--- src/rtl/afifo_pkg.sv ---
// Shared definitions for the dual-clock FIFO controllers: default sizes and
// Gray/binary pointer conversion used by both the write and read halves.
package afifo_pkg;

    localparam int DEF_DW    = 4;
    localparam int DEF_DEPTH = 8;

    // Functions work on 32-bit values; callers zero-extend and truncate to
    // their own pointer width, which leaves the result unchanged.
    function automatic logic [31:0] bin2gray(input logic [31:0] b);
        return b ^ (b >> 1);
    endfunction

    function automatic logic [31:0] gray2bin(input logic [31:0] g);
        logic [31:0] b;
        b[31] = g[31];
        for (int i = 30; i >= 0; i--) begin
            b[i] = b[i+1] ^ g[i];
        end
        return b;
    endfunction

endpackage

--- src/rtl/sync_2ff.sv ---
// Two-flop synchroniser for a Gray-coded pointer crossing into the clk domain.
// Asynchronously cleared so both FIFO halves agree immediately after reset.
module sync_2ff #(
    parameter int W = 4
) (
    input  logic         clk,
    input  logic         rst,
    input  logic [W-1:0] d,
    output logic [W-1:0] q
);

    logic [W-1:0] s1;

    always_ff @(posedge clk or posedge rst) begin
        if (rst) begin
            s1 <= '0;
            q  <= '0;
        end else begin
            s1 <= d;
            q  <= s1;
        end
    end

endmodule

--- src/rtl/afifo_wr_ctrl.sv ---
// Write-domain controller of the dual-clock FIFO: drives the memory write
// port, exports a registered Gray write pointer and derives full/level.
module afifo_wr_ctrl
    import afifo_pkg::*;
#(
    parameter int DW        = DEF_DW,
    parameter int DEPTH     = DEF_DEPTH,
    parameter int AF_MARGIN = 2,
    localparam int AW       = $clog2(DEPTH),
    localparam int PW       = AW + 1
) (
    input  logic          wclk,
    input  logic          rst,
    input  logic          wr_req,
    input  logic [DW-1:0] wr_data,
    input  logic [PW-1:0] rq_gray_async,
    input  logic          overflow_clr,
    output logic          mem_we,
    output logic [AW-1:0] mem_waddr,
    output logic [DW-1:0] mem_wdata,
    output logic [PW-1:0] wptr_gray,
    output logic          full,
    output logic          almost_full,
    output logic [PW-1:0] level,
    output logic          wr_ack,
    output logic          overflow
);

    logic [PW-1:0] wbin;
    logic [PW-1:0] wgray;
    logic [PW-1:0] wbin_inc;
    logic [PW-1:0] rq_s2;
    logic [PW-1:0] rbin_s;
    logic          accept;

    sync_2ff #(.W(PW)) u_rq_sync (
        .clk (wclk),
        .rst (rst),
        .d   (rq_gray_async),
        .q   (rq_s2)
    );

    // The read pointer seen here lags by two wclk, so level/full can only
    // over-estimate occupancy; a write is never accepted into a used slot.
    assign rbin_s      = PW'(gray2bin(32'(rq_s2)));
    assign level       = wbin - rbin_s;
    assign full        = (wgray == {~rq_s2[AW:AW-1], rq_s2[AW-2:0]});
    assign almost_full = (level >= PW'(DEPTH - AF_MARGIN));

    // Handshake: a write is taken in any cycle where wr_req is high and the
    // FIFO is not full; wr_ack/mem_we mark exactly that cycle. wr_req need
    // not be held, and a request made while full is dropped, not stalled.
    assign accept    = wr_req & ~full & ~rst;
    assign mem_we    = accept;
    assign wr_ack    = accept;
    assign mem_waddr = wbin[AW-1:0];
    assign mem_wdata = wr_data;
    assign wptr_gray = wgray;
    assign wbin_inc  = wbin + 1'b1;

    always_ff @(posedge wclk or posedge rst) begin
        if (rst) begin
            wbin  <= '0;
            wgray <= '0;
        end else if (accept) begin
            wbin  <= wbin_inc;
            wgray <= PW'(bin2gray(32'(wbin_inc)));
        end
    end

    // A fresh overflow wins over a clear arriving in the same cycle.
    always_ff @(posedge wclk or posedge rst) begin
        if (rst) begin
            overflow <= 1'b0;
        end else if (wr_req && full) begin
            overflow <= 1'b1;
        end else if (overflow_clr) begin
            overflow <= 1'b0;
        end
    end

endmodule

--- config.mk ---
export PLATFORM = asap7
export DESIGN_NAME = afifo_wr_ctrl
export DESIGN_NICKNAME = d
export VERILOG_FILES = /design/src/rtl/afifo_pkg.sv /design/src/rtl/sync_2ff.sv /design/src/rtl/afifo_wr_ctrl.sv
export SDC_FILE = /design/constraint.sdc
export NUM_CORES = 1
export LEC_CHECK = 0
export BUFFER_PORTS_ARGS = -buffer_cell BUFx3_ASAP7_75t_R
export CAP_MARGIN = 20
export CORE_MARGIN = 1
export CORE_UTILIZATION = 47
export CORNER = BC
export CTS_BUF_LIST = BUFx8_ASAP7_75t_R
export DETAILED_ROUTE_END_ITERATION = 7
export PLACE_DENSITY = 0.85
export SYNTH_ARGS = -nofsm -noshare
export SYNTH_HDL_FRONTEND = slang
export SYNTH_SLANG_ARGS = --single-unit
export TNS_END_PERCENT = 1
--- constraint.sdc ---
# times in ps, capacitances in fF
create_clock -name wclk -period 220 [get_ports wclk]
set_input_delay 0 -clock wclk [delete_from_list [all_inputs] [get_ports wclk]]
set_output_delay 0 -clock wclk [all_outputs]
set_load 5 [all_outputs]
==> results of run 1 <==
## final cells by class
type,instances,share of cell area [%]
tie cells,16,3.78
clock buffers,3,2.83
inverters,18,4.33
well taps,36,5.66
multi-input cells,40,28.1
flip-flops and latches,16,32.7
repair buffers,50,22.6
## routing by layer
metal | vias to the layer above | share of wire [%] | track usage, %
M1 | 339 | - | -
M2 | 466 | 30 | 9.86
M3 | 43 | 56 | 13.6
M4 | 17 | 10 | 2.54
M5 | 0 | 4.0 | 2.43
M6 | 0 | 0 | 0
M7 | - | 0 | 0
## sequential cells by signal, summed over array words and instances, names as in the netlist
signal,flops
overflow,1
u_rq_sync.q,4
u_rq_sync.s1,4
wbin,4
wptr_gray,3
## power by group
part / internal (uW) / switching (uW)
Clock: 61.8 / 33.9
Combinational: 274 / 241
Sequential: 140 / 32.8
Total: 475 / 308
## cell usage after synthesis, drive strengths merged
library cell / count / share of area, %
AND2: 4 / 3.2
OR3: 2 / 1.5
TIEHI: 1 / 0.35
XNOR2: 12 / 16
XOR2: 4 / 5.1
OR4: 2 / 1.6
FA: 1 / 1.6
OA21: 4 / 3.2
INV: 18 / 6.3
BUF: 7 / 4.7
AND3: 2 / 1.4
OAI21: 1 / 0.92
DFFASRHQN: 16 / 48
AND4: 1 / 0.92
OA211: 1 / 0.92
AO21: 2 / 1.5
AO22: 1 / 1.0
OR2: 3 / 2.1
## cells in the final DEF (no fill, tap or decap), types with 2 or more instances in the layout
| cell type | n |
|---|---|
| XNOR2x1 | 4 |
| XOR2x2 | 4 |
| AND2x2 | 2 |
| DFFASRHQNx1 | 16 |
| AND3x1 | 2 |
| XNOR2x2 | 8 |
| OR2x2 | 3 |
| BUFx2 | 17 |
| AND2x4 | 2 |
| BUFx8 | 3 |
| INVx1 | 17 |
| OA21x2 | 4 |
| TIEHIx1 | 16 |
| BUFx3 | 32 |
| OR4x1 | 2 |
## cell families after synthesis
logic type	share of synthesized area, %
buf+inv	11.1
xor+xnor	20.7
flops	47.9
simple gates	10.7
compound gates	7.60
fa+ha+maj	1.61
other cells	0.346
## critical path: stages (launching register included)
cell and delay [ps]:
DFFASRHQNx1 44, XOR2x2 30, XNOR2x2 23, XNOR2x2 27, AND2x4 14, FAx1 17, XNOR2x2 26, XNOR2x2 26
AO21x2 19, BUFx6f 14
## what timing repair did
action | in CTS | in global routing
setup buffers | 0 | 1
resized for setup | 2 | 0
hold buffers | 17 | 0
pin swaps | 5 | 1
endpoints found under the setup margin | 3 | 3
hold endpoints to repair | 21 | 0
## per-stage QoR
step	hold WS (ps)	utilization, %	setup slack (ps)	area, um^2	std cells
after floorplan	-9.97	-	-48.7	13.4	97
after global routing	0.115	74.3	-57.8	18.5	179
after detailed placement	0.103	66.7	-20.8	16.6	158
after global placement	0.103	66.7	-15.7	16.6	158
after CTS	0.103	74.0	-51.0	18.4	178
final	0.109	74.3	-51.7	18.5	179
## how the worst max path moves through the flow
stage                       end  slack, ps  depth (start not counted)
floorplan           almost_full        -49                          6
global placement    almost_full        -16                          9
detailed placement  almost_full        -21                          9
CTS                 almost_full        -51                          9
global route        almost_full        -58                          9
finish              almost_full        -52                          9
==> impl_metrics.env, run 1 <==
export IMPL_crit_arrival_ps=272
export IMPL_slew_viol_final=0
export IMPL_diodes=0
export IMPL_fin_ws_ps=-51.7
export IMPL_grt_overflow_total=0
export IMPL_seq_area_um2=6.07
export IMPL_r2r_start="u_rq_sync.q[3]"
export IMPL_numCtsBuffers=3
export IMPL_max_freq_ghz=3.68
export IMPL_rows=18
export IMPL_cts_sinks=16
export IMPL_initial_utilization_pct=50.8
export IMPL_crit_type="register to output port"
export IMPL_cp_start_kind="register"
export IMPL_die_h_um=7.19
export IMPL_m4WireLength_um=23
export IMPL_skew_ps=0.839
export IMPL_crit_fanout=2
export IMPL_htreeDepth=1
export IMPL_reg2reg_to="wbin[2]"
export IMPL_drt_iter0_drc=10
export IMPL_min_to="mem_wdata[3]"
export IMPL_track_usage_pct=5.86
export IMPL_place_hpwl_um=174
export IMPL_netlist_area_um2=12.7
export IMPL_p_leak_uw=0.0104
export IMPL_startpoint="u_rq_sync.q[2]"
export IMPL_routedWlPerCell_um=1.27
export IMPL_fin_crit_ps=272
export IMPL_powerDensity_mw_per_mm2=42200
export IMPL_grt_pass1_wl_um=380
export IMPL_synthCells=82
export IMPL_grt_max_degree=17
export IMPL_r2r_slack_ps=18
export IMPL_cp_end_kind="output port"
export IMPL_syn_avg_cell_area_um2=0.154
export IMPL_hold_violations=0
export IMPL_core_um2=24.9
export IMPL_drive_above_1_share_pct=56.6
export IMPL_violations="setup timing"
export IMPL_nNetsFinal=158
export IMPL_r2r_cells=7
export IMPL_num_io_pins=32
export IMPL_wl_m3_um=126
export IMPL_synth_seq_cells=16
export IMPL_worstPathRequired_ps=220
export IMPL_min_from="wr_data[3]"
export IMPL_drt_pass1_iter_count=2
export IMPL_maxCapViolCount=0
export IMPL_drt_m2_wl_um=67
export IMPL_fillers=108
export IMPL_multi_input_area_um2=5.21
export IMPL_tightest_slew_ps=94.9
export IMPL_drc_errors=0
export IMPL_cts_tree="built"
export IMPL_routed_wl_um=227
export IMPL_rsz0062_at_grt="true"
export IMPL_grt_pass1_vias=911
export IMPL_slew_headroom_pct=70.3
export IMPL_setup_violations_final=3
export IMPL_finalSetupTns_ps=-98.7
export IMPL_via_per_inst=4.83
export IMPL_vias=865
export IMPL_finalCritPeriodShare_pct=124
export IMPL_cts_path_max_buffers=2
export IMPL_holdPathStages=0
export IMPL_clk_latency_ps=32
export IMPL_syn2layout_area_growth_pct=46.4
export IMPL_ir_worst_vdd_uv=18500
export IMPL_path_clk_slew_ps=10
export IMPL_gp_congestion=0.459
export IMPL_root_buffer="BUFx8"
export IMPL_ant_nets=0
export IMPL_netlist_cell_type_count=24
export IMPL_yosysWarnings=1
export IMPL_ys_seq_area_share_pct=47.9
export IMPL_die_w_um=7.19
export IMPL_hp_class="input port to output port"
export IMPL_die_area_um2=51.7
export IMPL_io_buffers=23
export IMPL_status="finished with violations"
export IMPL_power_uw=783
No activity file was read; power rests on OpenSTA's default activity.
==> inputs of run 2 (changes only) <==
--- a/config.mk
+++ b/config.mk
@@ -13,6 +13,7 @@
 export CTS_BUF_LIST = BUFx8_ASAP7_75t_R
 export DETAILED_ROUTE_END_ITERATION = 7
 export PLACE_DENSITY = 0.85
+export REMOVE_ABC_BUFFERS = 1
 export SYNTH_ARGS = -nofsm -noshare
 export SYNTH_HDL_FRONTEND = slang
 export SYNTH_SLANG_ARGS = --single-unit
==> impl_metrics.env, run 2 (synthesis results as in run 1) <==
export IMPL_status="finished with violations"
export IMPL_violations="hold timing, setup timing"
export IMPL_final_cell_mix="BUFx3 (31), INVx1 (17), BUFx2 (17)"
export IMPL_hold_violations=3
export IMPL_p_leak_uw=0.0105
export IMPL_pre_cts_ws_ps=-19.1
export IMPL_seq_area_um2=6.07
export IMPL_die_h_um=7.19
export IMPL_rsz0062_at_grt="true"
export IMPL_m4WireLength_um=18
export IMPL_slew_headroom_pct=69.5
export IMPL_final_common_cell="BUFx3"
export IMPL_cts_tree="built"
export IMPL_vias=883
export IMPL_skew_ps=1.21
export IMPL_rows=18
export IMPL_syn2layout_area_growth_pct=47.1
export IMPL_finalSetupTns_ps=-102
export IMPL_cp_start_kind="register"
export IMPL_ant_nets=0
export IMPL_crit_fanout=2
export IMPL_slew_viol_final=0
export IMPL_grt_pass1_vias=944
export IMPL_via_per_inst=4.93
export IMPL_diodes=0
export IMPL_holdWs_ps=-0.762
export IMPL_powerDensity_mw_per_mm2=43200
export IMPL_ir_worst_vdd_uv=20100
export IMPL_die_w_um=7.19
export IMPL_cts_path_max_buffers=2
export IMPL_fillers=120
export IMPL_io_buffers=23
export IMPL_core_um2=24.9
export IMPL_drt_pass1_iter_count=2
export IMPL_htreeDepth=1
export IMPL_drt_iter0_drc=16
export IMPL_grt_overflow_total=0
export IMPL_crit_type="register to output port"
export IMPL_root_buffer="BUFx8"
export IMPL_hp_class="input port to asynchronous set/reset pin"
export IMPL_cts_setup_buffers=0
export IMPL_finalCritPeriodShare_pct=124
export IMPL_cp_end_kind="output port"
export IMPL_gp_congestion=0.462
export IMPL_grt_max_degree=17
export IMPL_routedWlPerCell_um=1.22
export IMPL_cts_sinks=16
export IMPL_drc_errors=0
export IMPL_grt_pass1_wl_um=389
export IMPL_clk_latency_ps=33
export IMPL_setup_violations_final=3
export IMPL_fin_ws_ps=-52.1
export IMPL_maxCapViolCount=0
export IMPL_numCtsBuffers=3
export IMPL_drive_above_1_share_pct=56.6
export IMPL_nNetsFinal=157
export IMPL_place_hpwl_um=173
export IMPL_initial_utilization_pct=50.8
export IMPL_crit_arrival_ps=272
export IMPL_drt_m2_wl_um=67
export IMPL_reg_largest_list="u_rq_sync.q (4), u_rq_sync.s1 (4), wbin (4)"
export IMPL_path_clk_slew_ps=10
export IMPL_die_area_um2=51.7
export IMPL_num_io_pins=32
export IMPL_track_usage_pct=6.02
export IMPL_tightest_slew_ps=97.6
export IMPL_wl_m3_um=121
export IMPL_max_freq_ghz=3.67
export IMPL_routed_wl_um=218
export IMPL_worstPathRequired_ps=220
export IMPL_fin_crit_ps=272
export IMPL_multi_input_area_um2=5.21
-- run 2: changes by cell type in the layout (fill, tap and decap cells not counted) --
cell	change
BUFx3	-1
BUFx8	+1
-- run 2: through the flow --
stage	cells	utilization [%]	total power (uW)	instance area, um^2	hold WS, ps
floorplan	90	-	524	12.7	-9.97
global placement	158	66.4	661	16.6	0.136
detailed placement	158	66.4	667	16.6	0.136
CTS	179	74.7	809	18.6	0.136
global route	179	74.7	828	18.6	0.139
finish	179	74.7	804	18.6	-0.762
-- run 2: metal layers --
metal,GRT usage (%),vias to the layer above,share of wire [%]
M1,-,338,-
M2,9.74,476,31
M3,13.8,41,56
M4,2.87,24,8.3
M5,2.51,4,4.6
M6,0.512,0,0
M7,0,-,0
-- run 2: what timing repair did --
action,CTS,global route
hold buffers,17,0
endpoints found under the setup margin,3,3
gates resized for setup,3,0
endpoints found under the hold margin,21,0
pin swaps,3,2
-- run 2: path summary, 6_finish.rpt --
| path | from | slack (ps) | endpoint | depth (start not counted) |
|---|---|---|---|---|
| max | u_rq_sync.q[2] | -52 | almost_full | 9 |
| min | rst | -0.8 | overflow | 3 |
| max reg2reg | u_rq_sync.q[3] | 28 | wbin[2] | 6 |
| min reg2reg | u_rq_sync.s1[1] | 31 | u_rq_sync.q[1] | 1 |
| max in group asynchronous | rst | 203 | wbin[1] | 3 |
| min in group wclk | wr_data[0] | 0.1 | mem_wdata[0] | 0 |
-- run 2: cell type report --
cell class,count,share of cell area [%]
sequential,16,32.6
multi-input combinational,40,28.0
timing repair buffer,49,22.0
tap,36,5.64
inverter,18,4.31
clock buffer,4,3.76
tie,16,3.76
-- run 2: critical path, cell delays in order, from the launching register on --
cell and delay, ps:
DFFASRHQNx1 45, XOR2x2 30, XNOR2x2 22, XNOR2x2 27, AND2x4 14, FAx1 17, XNOR2x2 26, XNOR2x2 26
AO21x2 18, BUFx6f 14
-- run 2: where the power goes --
group	switching, uW	internal [uW]	total, uW
clock	36.4	81.9	118
sequential	32.3	140	172
combinational	240	273	513
total	309	495	804
==> inputs of run 3 (changes only) <==
--- a/config.mk
+++ b/config.mk
@@ -12,7 +12,7 @@
 export CORNER = BC
 export CTS_BUF_LIST = BUFx8_ASAP7_75t_R
 export DETAILED_ROUTE_END_ITERATION = 7
-export PLACE_DENSITY = 0.85
+export PLACE_DENSITY_LB_ADDON = 0.3
 export REMOVE_ABC_BUFFERS = 1
 export SYNTH_ARGS = -nofsm -noshare
 export SYNTH_HDL_FRONTEND = slang
==> impl_metrics.env, run 3 (synthesis results as in run 1) <==
export IMPL_placed_cell_area_um2=16.6
export IMPL_worstPathRequired_ps=220
export IMPL_routedWlPerCell_um=1.24
export IMPL_nNetsFinal=159
export IMPL_track_usage_pct=6.01
export IMPL_rows=18
export IMPL_ir_worst_vdd_uv=19000
export IMPL_skew_ps=1.37
export IMPL_root_buffer="BUFx8"
export IMPL_status="finished with violations"
export IMPL_maxCapViolCount=0
export IMPL_cp_start_kind="register"
export IMPL_routed_wl_um=225
export IMPL_holdWs_ps=0.117
export IMPL_cts_path_max_buffers=2
export IMPL_die_h_um=7.19
export IMPL_max_freq_ghz=3.69
export IMPL_via_per_inst=4.92
export IMPL_tightest_slew_ps=94.4
export IMPL_grt_pass1_wl_um=391
export IMPL_grt_max_degree=17
export IMPL_htreeDepth=1
export IMPL_fin_crit_ps=271
export IMPL_final_common_cell="BUFx3"
export IMPL_reg_largest_list="u_rq_sync.q (4), u_rq_sync.s1 (4), wbin (4)"
export IMPL_layout_cells_non_filler=181
export IMPL_crit_arrival_ps=271
export IMPL_die_area_um2=51.7
export IMPL_grt_overflow_total=0
export IMPL_num_io_pins=32
export IMPL_cts_sinks=16
export IMPL_crit_type="register to output port"
export IMPL_ant_nets=0
export IMPL_p_leak_uw=0.0107
export IMPL_syn2layout_area_growth_pct=48.6
export IMPL_diodes=0
export IMPL_drt_iter0_drc=14
export IMPL_slew_headroom_pct=70.5
export IMPL_placedCellCount=158
export IMPL_path_clk_slew_ps=10
export IMPL_hp_class="input port to output port"
export IMPL_cts_tree="built"
export IMPL_rsz0062_at_grt="true"
export IMPL_powerDensity_mw_per_mm2=42800
export IMPL_setup_violations_final=5
export IMPL_place_hpwl_um=172
export IMPL_hold_violations=0
export IMPL_grt_pass1_vias=967
export IMPL_drt_pass1_iter_count=2
export IMPL_final_area_um2=18.8
export IMPL_gp_congestion=0.463
export IMPL_slew_viol_final=0
export IMPL_initial_utilization_pct=50.8
export IMPL_vias=890
export IMPL_clk_latency_ps=33
export IMPL_die_w_um=7.19
export IMPL_io_buffers=23
export IMPL_numCtsBuffers=3
export IMPL_cp_end_kind="output port"
export IMPL_finalSetupTns_ps=-107
export IMPL_core_um2=24.9
export IMPL_final_cell_mix="BUFx3 (33), INVx1 (17), BUFx2 (17)"
export IMPL_fin_ws_ps=-50.7
export IMPL_utilization_pct=75.4
export IMPL_finalCritPeriodShare_pct=123
export IMPL_drc_errors=0
export IMPL_drive_above_1_share_pct=57.2
export IMPL_crit_fanout=2
export IMPL_violations="setup timing"
-- run 3: cell types whose count changed in the layout (fill, tap and decap cells not counted), sizes merged --
cell and delta:
BUF +2
-- run 3: final timing paths --
check,startpoint,end,slack (ps),depth (start not counted)
setup / recovery,u_rq_sync.q[2],almost_full,-51,9
hold / removal,wr_data[0],mem_wdata[0],0.1,0
setup reg to reg,u_rq_sync.q[3],wbin[2],6,8
hold reg to reg,u_rq_sync.s1[3],u_rq_sync.q[3],32,1
max in group asynchronous,rst,wbin[0],203,3
min in group asynchronous,rst,overflow,0.2,3
-- run 3: critical path, cell delays in order, from the launching register on --
cell         delay [ps]
DFFASRHQNx1          44
XOR2x2               30
XNOR2x2              23
XNOR2x2              27
AND2x4               14
FAx1                 16
XNOR2x2              25
XNOR2x2              25
AO21x2               18
BUFx6f               14
-- run 3: metal layers --
metal	GRT usage [%]	routed length [um]	vias up
M7	0	0	-
M6	0.512	0	0
M5	2.51	13	4
M4	2.62	21	23
M3	13.9	124	45
M2	9.72	64	477
M1	-	-	341
-- run 3: area by class of cell --
class / instances / area, um^2
fillers: 127 / 6.12
flip-flops and latches: 16 / 6.07
multi-input cells: 40 / 5.21
repair buffers: 51 / 4.27
well taps: 36 / 1.05
inverters: 18 / 0.816
clock buffers: 4 / 0.700
tie cells: 16 / 0.700
-- run 3: repair_timing --
action,in CTS,in global routing
resized for setup,3,1
setup buffers,1,1
setup endpoints to repair,3,5
cloned,0,0
hold buffers,17,0
endpoints found under the hold margin,21,0
pin swaps,3,3
-- run 3: stage by stage --
stage	setup WS (ps)	power [uW]
6_report	-50.7	804
5_1_grt	-57.2	830
4_1_cts	-51.9	809
3_5_place_dp	-17.8	668
3_3_place_gp	-13.9	662
2_1_floorplan	-53.6	524
-- run 3: power breakdown --
part | internal, uW | switching (uW) | total [uW]
sequential | 140 | 33.1 | 173
clock | 81.9 | 36.0 | 118
combinational | 274 | 239 | 514
